==> src/rtl/barrett_for_691.sv <==
// Purpose : x mod 691 for a 19-bit unsigned operand by Barrett reduction (GF(691) post-multiply).
// Latency : 3 cycles, one operand per clock, valid-qualified, in-order.
// Backpres: none; din_valid gaps propagate as dout_valid gaps.
// Option  : define BARRETT_691_RANGE_FLAG_EN to add dout_oor (operand >= 691*691).

module barrett_for_691 (
    input  logic        clk,
    input  logic        rst,
    input  logic        din_valid,
    input  logic [18:0] din_a,
    output logic        dout_valid,
    output logic [9:0]  dout_r
`ifdef BARRETT_691_RANGE_FLAG_EN
    ,
    output logic        dout_oor
`endif
);

    // Modulus, its bit length, and the Barrett constant floor(2^(2K)/P).
    localparam int P    = 691;
    localparam int K    = 10;
    localparam int M    = 1517;
    // Largest product of two canonical residues is (P-1)^2; P*P is the first
    // operand outside that domain.
    localparam int P_SQ = P * P;

    // ------------------------------------------------------------------
    // Stage 1: estimate the quotient numerator.
    // q1 keeps only the top bits of x (x >> (K-1)); multiplying by M gives
    // q2, which after the stage-2 shift approximates floor(x/P) from below
    // by at most 2.
    // ------------------------------------------------------------------
    logic [9:0]  q1_c;
    logic [20:0] q2_c;

    logic        v_s1;
    logic [18:0] x_s1;
    logic [20:0] q2_s1;

    // Constant multiply by M on the truncated operand.
    always_comb begin
        q1_c = 10'(din_a >> (K - 1));
        q2_c = 21'(q1_c) * 21'(M);
    end

    // Register the quotient estimate together with the original operand.
    always_ff @(posedge clk or posedge rst) begin
        if (rst) begin
            v_s1  <= 1'b0;
            x_s1  <= '0;
            q2_s1 <= '0;
        end else begin
            v_s1  <= din_valid;
            x_s1  <= din_a;
            q2_s1 <= q2_c;
        end
    end

    // ------------------------------------------------------------------
    // Stage 2: partial remainder.
    // q3 = q2 >> (K+1) is the quotient estimate; r0 = x - q3*P is kept at
    // full 21-bit width. Because q3 never exceeds the true quotient and
    // trails it by at most 2, r0 lies in [0, 3P).
    // ------------------------------------------------------------------
    logic [20:0] q3_c;
    logic [20:0] prod_c;
    logic [20:0] r0_c;

    logic        v_s2;
    logic [20:0] r0_s2;

    // Constant multiply by P and the subtraction from the operand.
    always_comb begin
        q3_c   = q2_s1 >> (K + 1);
        prod_c = q3_c * 21'(P);
        r0_c   = 21'(x_s1) - prod_c;
    end

    // Register the partial remainder.
    always_ff @(posedge clk or posedge rst) begin
        if (rst) begin
            v_s2  <= 1'b0;
            r0_s2 <= '0;
        end else begin
            v_s2  <= v_s1;
            r0_s2 <= r0_c;
        end
    end

    // ------------------------------------------------------------------
    // Stage 3: final correction, at most two subtractions of P folded into
    // a single select of 0, P or 2P.
    // The comparisons look at every bit of r0; the subtraction itself is
    // done in 10 bits only. That is exact: the true result is below P < 1024,
    // so arithmetic modulo 1024 yields it directly (2P reduces to 358 there).
    // ------------------------------------------------------------------
    logic [9:0] sub_c;
    logic [9:0] res_c;

    // Pick the correction amount and form the canonical residue.
    always_comb begin
        sub_c = '0;
        if (r0_s2 >= 21'(2 * P)) begin
            sub_c = 10'(2 * P);
        end else if (r0_s2 >= 21'(P)) begin
            sub_c = 10'(P);
        end
        res_c = r0_s2[9:0] - sub_c;
    end

    // Output register: the residue only updates on a valid result and
    // otherwise holds the last one, so dout_r never glitches during gaps.
    always_ff @(posedge clk or posedge rst) begin
        if (rst) begin
            dout_valid <= 1'b0;
            dout_r     <= '0;
        end else begin
            dout_valid <= v_s2;
            if (v_s2) begin
                dout_r <= res_c;
            end
        end
    end

`ifdef BARRETT_691_RANGE_FLAG_EN
    // ------------------------------------------------------------------
    // Out-of-range flag: the operand could not have come from a product of
    // two residues. Computed at the input and carried alongside the data so
    // it lines up with dout_valid; like dout_r it holds during gaps.
    // ------------------------------------------------------------------
    logic oor_s1;
    logic oor_s2;

    // Carry the range flag down the same three stages as the operand.
    always_ff @(posedge clk or posedge rst) begin
        if (rst) begin
            oor_s1   <= 1'b0;
            oor_s2   <= 1'b0;
            dout_oor <= 1'b0;
        end else begin
            oor_s1 <= (din_a >= 19'(P_SQ));
            oor_s2 <= oor_s1;
            if (v_s2) begin
                dout_oor <= oor_s2;
            end
        end
    end
`endif

endmodule

==> config.mk <==
export PLATFORM = ihp-sg13g2
export DESIGN_NAME = barrett_for_691
export DESIGN_NICKNAME = d
export VERILOG_FILES = /design/src/rtl/barrett_for_691.sv
export SDC_FILE = /design/constraint.sdc
export NUM_CORES = 1
export LEC_CHECK = 0
export BUFFER_PORTS_ARGS = -buffer_cell sg13g2_buf_2
export CORE_MARGIN = 17
export CORE_UTILIZATION = 59
export CTS_BUF_LIST = sg13g2_buf_16
export CTS_CLUSTER_DIAMETER = 120
export CTS_CLUSTER_SIZE = 4
export DETAILED_ROUTE_END_ITERATION = 10
export PLACE_DENSITY = 0.86
export SLEW_MARGIN = 20
export SYNTH_ARGS = -nofsm -noshare
export SYNTH_HDL_FRONTEND = slang
export SYNTH_SLANG_ARGS = --single-unit
==> constraint.sdc <==
create_clock -name clk -period 3.1 [get_ports clk]
set_input_delay 0.775 -clock clk [delete_from_list [all_inputs] [get_ports clk]]
set_output_delay 0.775 -clock clk [all_outputs]
set_load 0.005 [all_outputs]
Word-level counts from Yosys, hierarchy flattened
Index checks and enable logic that the tools add are counted.
- register bits after elaboration: 74
- word-level logic and storage cells: 15
- output and inout bits: 11
- add/sub/neg operators: 2
- multiply operators: 2
- order comparisons: 2
- multiplexer cells: 2
- operators by type and width (cell ; number):
    $ge 21x10->1 const B ; 1
    $ge 21x11->1 const B ; 1
    $mul 10x11->21 const B ; 1
    $sub 19x20->21 ; 1
    $mul 10x10->20 const B ; 1
    $mux 10 ; 2
    $sub 10x10->10 ; 1

Depth between registers and ports, before layout
Gate-level depths: netlist of the first run.
- depth after elaboration: 4
- depth in mapped cells: 20
- depth with buffers taken out: 15

Worst setup path after synthesis of the first run
Ideal clock, no wire load.
- path kind: input to register
- start: input din_a[13]
- end: register q2_s1[18]
- library setup time: 0.130 ns
- data arrival time: 2.846 ns
- path buffers: 2
- data required time: 2.970 ns
- cell stages on the path: 17
- setup slack: 0.124 ns
- path through: nor2_1 -> o21ai_1 -> buf_2 -> xnor2_1 -> a21oi_1 -> o21ai_1 -> and2_1 -> buf_1 -> a21oi_1 -> o21ai_1 -> nand3b_1 -> xnor2_1 -> nor2b_1 -> o21ai_1 -> o21ai_1 -> a221oi_1 -> xnor2_1
- longest elaborated chain between the ends: 1
- ends and longest elaborated chain (item ; RTL line ; source):
    start: declaration ; 10 ; input logic [18:0] din_a,
    $mul 10x11->21 ; 43 ; q2_c = 21'(q1_c) * 21'(M);
    named net q2_c[18] ; 34 ; logic [20:0] q2_c;
    end signal: assignment ; 55 ; q2_s1 <= q2_c;
    end: declaration ; 38 ; logic [20:0] q2_s1;
The timed path passes the listed nets, and every way through them passes these cells.
A chain may end at the register's enable or synchronous reset.

Final worst setup path of the first run
- start: input din_a[15]
- end: register q2_s1[18]
Same word-level chain as after synthesis.

==> results.json, run 1 <==
{
  "skew_ns": 0.0172,
  "core-area_um2": 25700,
  "start_kind": "input port",
  "syn_inst": 1300,
  "cap_violations": 0,
  "syn_avg_cell_area_um2": 11.9,
  "path_buf_inv": 2,
  "synth_top_area_share": 0.199,
  "failed_checks": "fanout limit",
  "drt_first_pass_iters": 5,
  "ys_seq_area_frac": 0.199,
  "drive_above_1_share": 0.0644,
  "cpPeakStageDelay_ns": 0.19,
  "insertion_delay_ns": 0.22,
  "dr_wl_metal3_mm": 13.2,
  "fanout_violations": 1,
  "rows": 42,
  "hold_violations": 0,
  "r2r_cells": 15,
  "num-nets-final": 1482,
  "fp.dieH_um": 196,
  "route.detailed.drc": 0,
  "tritoncts": "built",
  "crit_start": "din_a[15]",
  "nWellTaps": 0,
  "port_buffers": 32,
  "synth_area_leaders": "dfrbpq_1, xnor2_1, o21ai_1",
  "path_delay_family": "compound AO/OA/AOI/OAI gates",
  "grt.total_usage": 0.106,
  "crit_required_ns": 3.18,
  "finalCriticalPeriod_ns": 2.94,
  "grt_antenna_before_repair": 0,
  "finalSetupTns_ns": 0,
  "antenna_cells": 0,
  "clock-sinks": 63,
  "postCtsHoldBufs": 0,
  "hold_ws_ns": 0.204,
  "grt_pass1_wl_mm": 50.9,
  "start_util": 0.604,
  "crit_arrival_ns": 3.01,
  "slew_viol_final": 0,
  "cp_max_fo": 7,
  "cp-end-kind": "flop",
  "outcome": "finished, violations left",
  "htreeDepth": 4,
  "setup_viol": 0,
  "drt_first_iter_violations": 787,
  "grt_overflow": 0,
  "final_cells": 1459,
  "r2r-end": "r0_s2[16]$_DFF_PP0_",
  "die_w_um": 196,
  "min_path_cells": 0,
  "worst-setup-path-type": "input port to flop",
  "dr_wl_metal4_mm": 2.55,
  "rr_startpoint": "q2_s1[17]$_DFF_PP0_",
  "drt-metal2-wl_mm": 15.4,
  "viasPerCell": 6.54,
  "first_global_vias": 8716,
  "regArea_um2": 3090,
  "dieArea_um2": 38500,
  "yosys_warnings": 1,
  "vias": 9544,
  "hold_start": "v_s2$_DFF_PP0_",
  "path_cells": "buf_2, xor2_1, xnor2_1, buf_1, or2_1, o21ai_1, a22oi_1, and2_1, a21oi_1, o21ai_1, nand3b_1, nand2_1, xnor2_1, nand3_1, o21ai_1, a221oi_1, xnor2_1",
  "slew_headroom": 0.871,
  "postRouteAntennaNets": 0,
  "syn-num-nets": 1322,
  "multi_input_area_um2": 11200,
  "dp_hpwl_mm": 24.7,
  "gp_congestion": 0.492,
  "ys_types": 33,
  "period_share": 0.948,
  "hold_path.class": "flop to flop",
  "cts.clk_slew.worst_paths_ns": 0.02,
  "tightest_slew_ns": 0.324,
  "grt_start_max_net_pins": 17,
  "ys.flop_type": "dfrbpq_1",
  "syn_area_um2": 15500,
  "synth_seq_cells": 63,
  "post_drt_wl_per_cell_um": 21.4,
  "ioPinCount": 33,
  "fillers": 1282,
  "clockBufferDepth": 2,
  "fmax_mhz": 340,
  "postRouteWirelength_mm": 31.2,
  "final_area_um2": 17400,
  "yosysTopAreaCell": "dfrbpq_1",
  "place_inst": 1422,
  "min_to": "dout_valid$_DFF_PP0_",
  "area_delta_synth_final_pct": 11.9,
  "cts_buffers": 17,
  "slowest_stage": "xnor2_1",
  "dpl_cell_area_um2": 16400,
  "clock-root-buffer": "buf_16",
  "regToRegSetupSlack_ns": 0.20
}
[registers in the layout, summed over array words and instances (netlist names)]
name	flops
v_s1	1
q2_s1	12
v_s2	1
r0_s2	21
x_s1	17
dout_r	10
dout_valid	1
[how the worst max path moves through the flow]
| stage | end | slack, ns | depth (start not counted) |
|---|---|---|---|
| after floorplan | q2_s1[18]$_DFF_PP0_ | 0.12 | 17 |
| after global placement | q2_s1[18]$_DFF_PP0_ | 0.13 | 17 |
| after detailed placement | q2_s1[18]$_DFF_PP0_ | 0.004 | 17 |
| after CTS | r0_s2[20]$_DFF_PP0_ | 0.14 | 18 |
| after global routing | r0_s2[20]$_DFF_PP0_ | -0.04 | 19 |
| final | q2_s1[18]$_DFF_PP0_ | 0.16 | 17 |
[timing repair]
item	4_1_cts	5_1_grt
setup buffers	0	19
resized for setup	0	7
endpoints found under the setup margin	0	9
[per-layer routing]
layer,up-vias,share of wire,global-route usage
Metal1,4809,-,-
Metal2,4250,0.49,0.274
Metal3,475,0.42,0.160
Metal4,10,0.082,0.00322
Metal5,-,0.0016,0
[synthesized netlist by cell type (12+ instances only)]
| library cell | count |
|---|---|
| a21o_1 | 35 |
| a21oi_1 | 125 |
| a221oi_1 | 34 |
| a22oi_1 | 33 |
| and2_1 | 36 |
| buf_1 | 67 |
| buf_2 | 14 |
| buf_4 | 12 |
| dfrbpq_1 | 63 |
| inv_1 | 56 |
| mux2_1 | 23 |
| nand2_1 | 110 |
| nand2b_1 | 32 |
| nand3_1 | 50 |
| nand4_1 | 13 |
| nor2_1 | 130 |
| nor2b_1 | 38 |
| nor3_1 | 28 |
| nor4_1 | 12 |
| o21ai_1 | 138 |
| or2_1 | 18 |
| xnor2_1 | 152 |
| xor2_1 | 48 |
[cells by family (layout without fill, tap and decap cells)]
| family | Yosys count | after routing | share of synthesized area |
|---|---|---|---|
| xor gates and xnor gates | 200 | 200 | 0.187 |
| muxes | 23 | 23 | 0.0269 |
| DFF | 63 | 63 | 0.199 |
| and+or+nand+nor | 495 | 495 | 0.272 |
| buffers and inverters | 153 | 312 | 0.0765 |
| AOI/OAI and AO/OA | 366 | 366 | 0.238 |
[stage by stage]
step                       util  setup slack [ns]
after CTS                 0.669             0.143
after global placement    0.639             0.126
after detailed placement  0.639           0.00413
final                     0.676             0.161
after floorplan               -             0.124
after global routing      0.676           -0.0358
[placed cells by master (no fill, tap or decap), drive strengths merged, types with 18 or more instances in the layout]
cell type	count
nand2	113
or2	18
inv	57
nor3	28
nand3	50
buf	255
a221oi	34
nor2b	38
a22oi	33
and2	36
nor2	131
dfrbpq	63
nand2b	32
a21oi	126
mux2	23
xnor2	152
a21o	35
xor2	48
o21ai	138
[cell type report]
class                   instances  area share
inverters                      56      0.0177
multi-input cells            1084       0.648
clock buffers                  17      0.0444
repair buffers                238       0.112
flip-flops and latches         63       0.178
clock inverters                 1    0.000314
Power of run 1 is not shown: default switching activity piles up to over one toggle a cycle in this logic, so the estimate is an artifact.
==> run 2, diff against run 1 <==
--- a/config.mk
+++ b/config.mk
@@ -13,6 +13,7 @@
 export CTS_CLUSTER_SIZE = 4
 export DETAILED_ROUTE_END_ITERATION = 10
 export PLACE_DENSITY = 0.86
+export RECOVER_POWER = 50
 export SLEW_MARGIN = 20
 export SYNTH_ARGS = -nofsm -noshare
 export SYNTH_HDL_FRONTEND = slang
==> results.json, run 2 (synthesis results as in run 1) <==
{
  "dieArea_um2": 38500,
  "drt-metal2-wl_mm": 15.6,
  "largest_register_ffs": 21,
  "start_kind": "input port",
  "r2r-end": "r0_s2[16]$_DFF_PP0_",
  "postRouteWirelength_mm": 31.2,
  "mostFrequentLayoutCell": "buf_1",
  "finalCriticalPeriod_ns": 2.95,
  "crit_required_ns": 3.17,
  "htreeDepth": 4,
  "clock-sinks": 63,
  "cpPeakStageDelay_ns": 0.21,
  "antenna_cells": 0,
  "rows": 42,
  "grt_antenna_before_repair": 0,
  "drt_first_pass_iters": 5,
  "fmax_mhz": 339,
  "route.detailed.drc": 0,
  "post_drt_wl_per_cell_um": 21.4,
  "regMostFlops": "r0_s2",
  "cp_max_fo": 7,
  "ioPinCount": 33,
  "crit_arrival_ns": 3.01,
  "first_global_vias": 8716,
  "insertion_delay_ns": 0.22,
  "grt_pass1_wl_mm": 50.9,
  "core-area_um2": 25700,
  "fp.dieH_um": 196,
  "cts.clk_slew.worst_paths_ns": 0.02,
  "cts_buffers": 17,
  "vias": 9522,
  "reg_top3": "r0_s2 (21), x_s1 (17), q2_s1 (12)",
  "cap_violations": 0,
  "tritoncts": "built",
  "dr_wl_metal4_mm": 2.33,
  "port_buffers": 32,
  "min_to": "dout_valid$_DFF_PP0_",
  "fanout_violations": 1,
  "period_share": 0.950,
  "hold_path.class": "flop to flop",
  "start_util": 0.604,
  "num-nets-final": 1482,
  "dp_hpwl_mm": 24.7,
  "area_delta_synth_final_pct": 11.7,
  "clock-root-buffer": "buf_16",
  "hold_violations": 0,
  "slew_viol_final": 0,
  "die_w_um": 196,
  "tightest_slew_ns": 0.324,
  "postRouteAntennaNets": 0,
  "clockBufferDepth": 2,
  "slowest_stage": "xor2_1",
  "hold_start": "v_s2$_DFF_PP0_",
  "highest_layer": "Metal5",
  "failed_checks": "fanout limit",
  "layout_common_cells": "buf_1, xnor2_1, o21ai_1",
  "min_path_cells": 0,
  "gp_congestion": 0.492,
  "cp-end-kind": "flop",
  "worst-setup-path-type": "input port to flop",
  "dr_wl_metal3_mm": 13.2,
  "nWellTaps": 0,
  "fillers": 1286,
  "grt_overflow": 0,
  "skew_ns": 0.0180,
  "setup_viol": 0,
  "r2r_cells": 15,
  "dpl_worst_slack_ns": 0.00413,
  "grt_start_max_net_pins": 17,
  "grt.total_usage": 0.106,
  "path_cells": "buf_2, xor2_1, xnor2_1, o21ai_1, nand2_1, a221oi_1, xor2_1, xor2_1, xnor2_1, buf_1, nand2_1, o21ai_1, nand2_1, a21oi_1, a21oi_1, o21ai_1, xnor2_1",
  "viasPerCell": 6.53,
  "rr_startpoint": "q2_s1[17]$_DFF_PP0_",
  "drt_first_iter_violations": 860,
  "regToRegSetupSlack_ns": 0.20,
  "slew_headroom": 0.871,
  "drive_above_1_share": 0.0541,
  "setup_slack_ns": 0.154,
  "outcome": "finished, violations left"
}
run 2: cell count changes in the layout (fill, tap and decap cells not counted):
cell / previous run / this run
buf_1: 174 / 189
buf_2: 56 / 41
run 2: timing repair:
| action | CTS | global route |
|---|---|---|
| setup buffers | 0 | 19 |
| resized for setup | 0 | 7 |
| hold buffers | 0 | 0 |
| endpoints found under the setup margin | 0 | 9 |
run 2: layout make-up:
cell class	instances	area, um^2	share of cell area
multi-input combinational	1084	11200	0.649
sequential	63	3090	0.178
timing repair buffer	238	1910	0.110
clock buffer	17	771	0.0445
inverter	56	307	0.0177
clock inverter	1	5.44	0.000314
run 2: routing by layer:
metal / vias to the layer above / global-route usage
Metal5: - / 0
Metal4: 12 / 0.00322
Metal3: 438 / 0.160
Metal2: 4266 / 0.274
Metal1: 4806 / -
run 2: worst max-delay path by stage:
| stage | slack (ns) | to | start |
|---|---|---|---|
| final | 0.15 | q2_s1[19]$_DFF_PP0_ | din_a[15] |
| after global routing | -0.04 | r0_s2[20]$_DFF_PP0_ | q2_s1[12]$_DFF_PP0_ |
| after CTS | 0.14 | r0_s2[20]$_DFF_PP0_ | q2_s1[11]$_DFF_PP0_ |
| after detailed placement | 0.004 | q2_s1[18]$_DFF_PP0_ | din_a[14] |
| after global placement | 0.13 | q2_s1[18]$_DFF_PP0_ | din_a[13] |
| after floorplan | 0.12 | q2_s1[18]$_DFF_PP0_ | din_a[13] |
run 2: worst max-delay path, delay by kind of cell:
kind | cells | cell delay [ns]
XOR/XNOR | 6 | 1.02
AO/OA/AOI/OAI | 6 | 0.75
buffers and inverters | 2 | 0.25
AND/OR/NAND/NOR | 3 | 0.25
run 2: per-stage QoR:
stage	instance area [um^2]	util	std cells	hold WS [ns]	setup TNS, ns
global route	17300	0.675	1459	0.215	-0.104
floorplan	15500	-	1300	0.184	0
global placement	16400	0.639	1422	0.194	0
CTS	17200	0.669	1440	0.200	0
detailed placement	16400	0.639	1422	0.191	0
finish	17300	0.675	1459	0.205	0
Power of run 2 is left out for the same reason.
==> run 3, diff against run 2 <==
--- a/config.mk
+++ b/config.mk
@@ -12,6 +12,7 @@
 export CTS_CLUSTER_DIAMETER = 120
 export CTS_CLUSTER_SIZE = 4
 export DETAILED_ROUTE_END_ITERATION = 10
+export GPL_TIMING_DRIVEN = 0
 export PLACE_DENSITY = 0.86
 export RECOVER_POWER = 50
 export SLEW_MARGIN = 20
==> results.json, run 3 (synthesis results as in run 1) <==
{
  "outcome": "finished, violations left",
  "failed_checks": "fanout limit",
  "postRouteWirelength_mm": 36.0,
  "cap_violations": 0,
  "setup_slack_ns": 0.0841,
  "utilization": 0.714,
  "ioPinCount": 33,
  "clock-root-buffer": "buf_16",
  "grt_overflow": 0,
  "regMostFlops": "r0_s2",
  "grt_pass1_wl_mm": 55.5,
  "core-area_um2": 25700,
  "drive_above_1_share": 0.114,
  "crit_required_ns": 3.19,
  "layout_common_cells": "buf_1, xnor2_1, o21ai_1",
  "area_delta_synth_final_pct": 18.2,
  "cp_common_cell": "buf_2",
  "fanout_violations": 1,
  "grt_antenna_before_repair": 0,
  "postCtsHoldBufs": 0,
  "hold_path.class": "flop to flop",
  "fp.dieH_um": 196,
  "period_share": 0.973,
  "post_drt_wl_per_cell_um": 23.6,
  "finalCriticalPeriod_ns": 3.02,
  "cts.clk_slew.worst_paths_ns": 0.02,
  "mostFrequentLayoutCell": "buf_1",
  "grt.total_usage": 0.119,
  "cpPeakStageDelay_ns": 0.19,
  "die_w_um": 196,
  "rows": 42,
  "tritoncts": "built",
  "nWellTaps": 0,
  "slowest_stage": "a221oi_1",
  "start_util": 0.604,
  "crit_arrival_ns": 3.10,
  "cp_max_fo": 8,
  "largest_register_ffs": 21,
  "dpl_worst_slack_ns": -0.583,
  "drt_first_iter_violations": 994,
  "grt_start_max_net_pins": 17,
  "insertion_delay_ns": 0.22,
  "slew_headroom": 0.874,
  "cts_buffers": 17,
  "clockBufferDepth": 2,
  "dp_hpwl_mm": 26.6,
  "htreeDepth": 4,
  "clock-sinks": 63,
  "first_global_vias": 9003,
  "drt_first_pass_iters": 5,
  "setup_viol": 0,
  "viasPerCell": 6.69,
  "skew_ns": 0.00485,
  "hold_violations": 0,
  "tightest_slew_ns": 0.317,
  "path_cells": "buf_2, buf_1, buf_1, buf_2, buf_1, buf_2, a221oi_1, inv_1, a221oi_1, a21oi_2, xnor2_1, buf_2, xnor2_1, o21ai_1, o21ai_1, a21oi_2, a21oi_1, o21ai_1, xnor2_1",
  "slew_viol_final": 0,
  "vias": 10200,
  "num-nets-final": 1547,
  "gp_congestion": 0.539,
  "antenna_cells": 0,
  "dieArea_um2": 38500,
  "start_kind": "input port",
  "route.detailed.drc": 0,
  "hold_ws_ns": 0.199,
  "port_buffers": 32,
  "fmax_mhz": 332,
  "cp-end-kind": "flop",
  "postRouteAntennaNets": 0,
  "worst-setup-path-type": "input port to flop",
  "reg_top3": "r0_s2 (21), x_s1 (17), q2_s1 (12)"
}
==> run 3: layout make-up <==
cell class	count	area [um^2]
buffer	91	896
clock buffer	17	771
clock inverter	1	5.44
fill	1223	7350
inverter	56	312
multi-input combinational	1084	11400
sequential	63	3090
timing repair buffer	212	1870
==> run 3: worst paths after layout <==
path / startpoint / endpoint / slack, ns / cells after the start
worst min-delay path: v_s1$_DFF_PP0_ / v_s2$_DFF_PP0_ / 0.20 / 0
worst min register to register: v_s1$_DFF_PP0_ / v_s2$_DFF_PP0_ / 0.20 / 0
worst max register to register: q2_s1[15]$_DFF_PP0_ / r0_s2[19]$_DFF_PP0_ / 0.13 / 19
worst max-delay path: din_a[16] / q2_s1[19]$_DFF_PP0_ / 0.08 / 19
min in group asynchronous: rst / x_s1[16]$_DFF_PP0_ / 1.09 / 4
max in group asynchronous: rst / x_s1[0]$_DFF_PP0_ / 1.33 / 7
==> run 3: what timing repair did <==
| item | in CTS | in global routing |
|---|---|---|
| pin swaps | 25 | 71 |
| setup endpoints to repair | 18 | 17 |
| gates resized for setup | 29 | 87 |
| setup buffers | 41 | 66 |
==> run 3: through the flow <==
| stage | TNS [ns] | cell area (um^2) | cells |
|---|---|---|---|
| after global placement | -2.31 | 15800 | 1332 |
| after detailed placement | -6.11 | 16300 | 1405 |
| after floorplan | 0 | 15500 | 1300 |
| after global routing | -0.420 | 18300 | 1524 |
| after CTS | 0 | 17500 | 1464 |
| final | 0 | 18300 | 1524 |
==> run 3: metal layers <==
layer	track usage	routed length, um	share of wire
Metal2	0.330	18200	0.51
Metal3	0.154	13000	0.36
Metal4	0.0155	4680	0.13
Metal5	0	102	0.0028
==> run 3: critical path: cells and delay by family <==
kind	cells	cell delay, ns
AO/OA/AOI/OAI	8	1.13
XOR/XNOR	3	0.34
buffers and inverters	8	0.86
Power of run 3 is left out for the same reason.
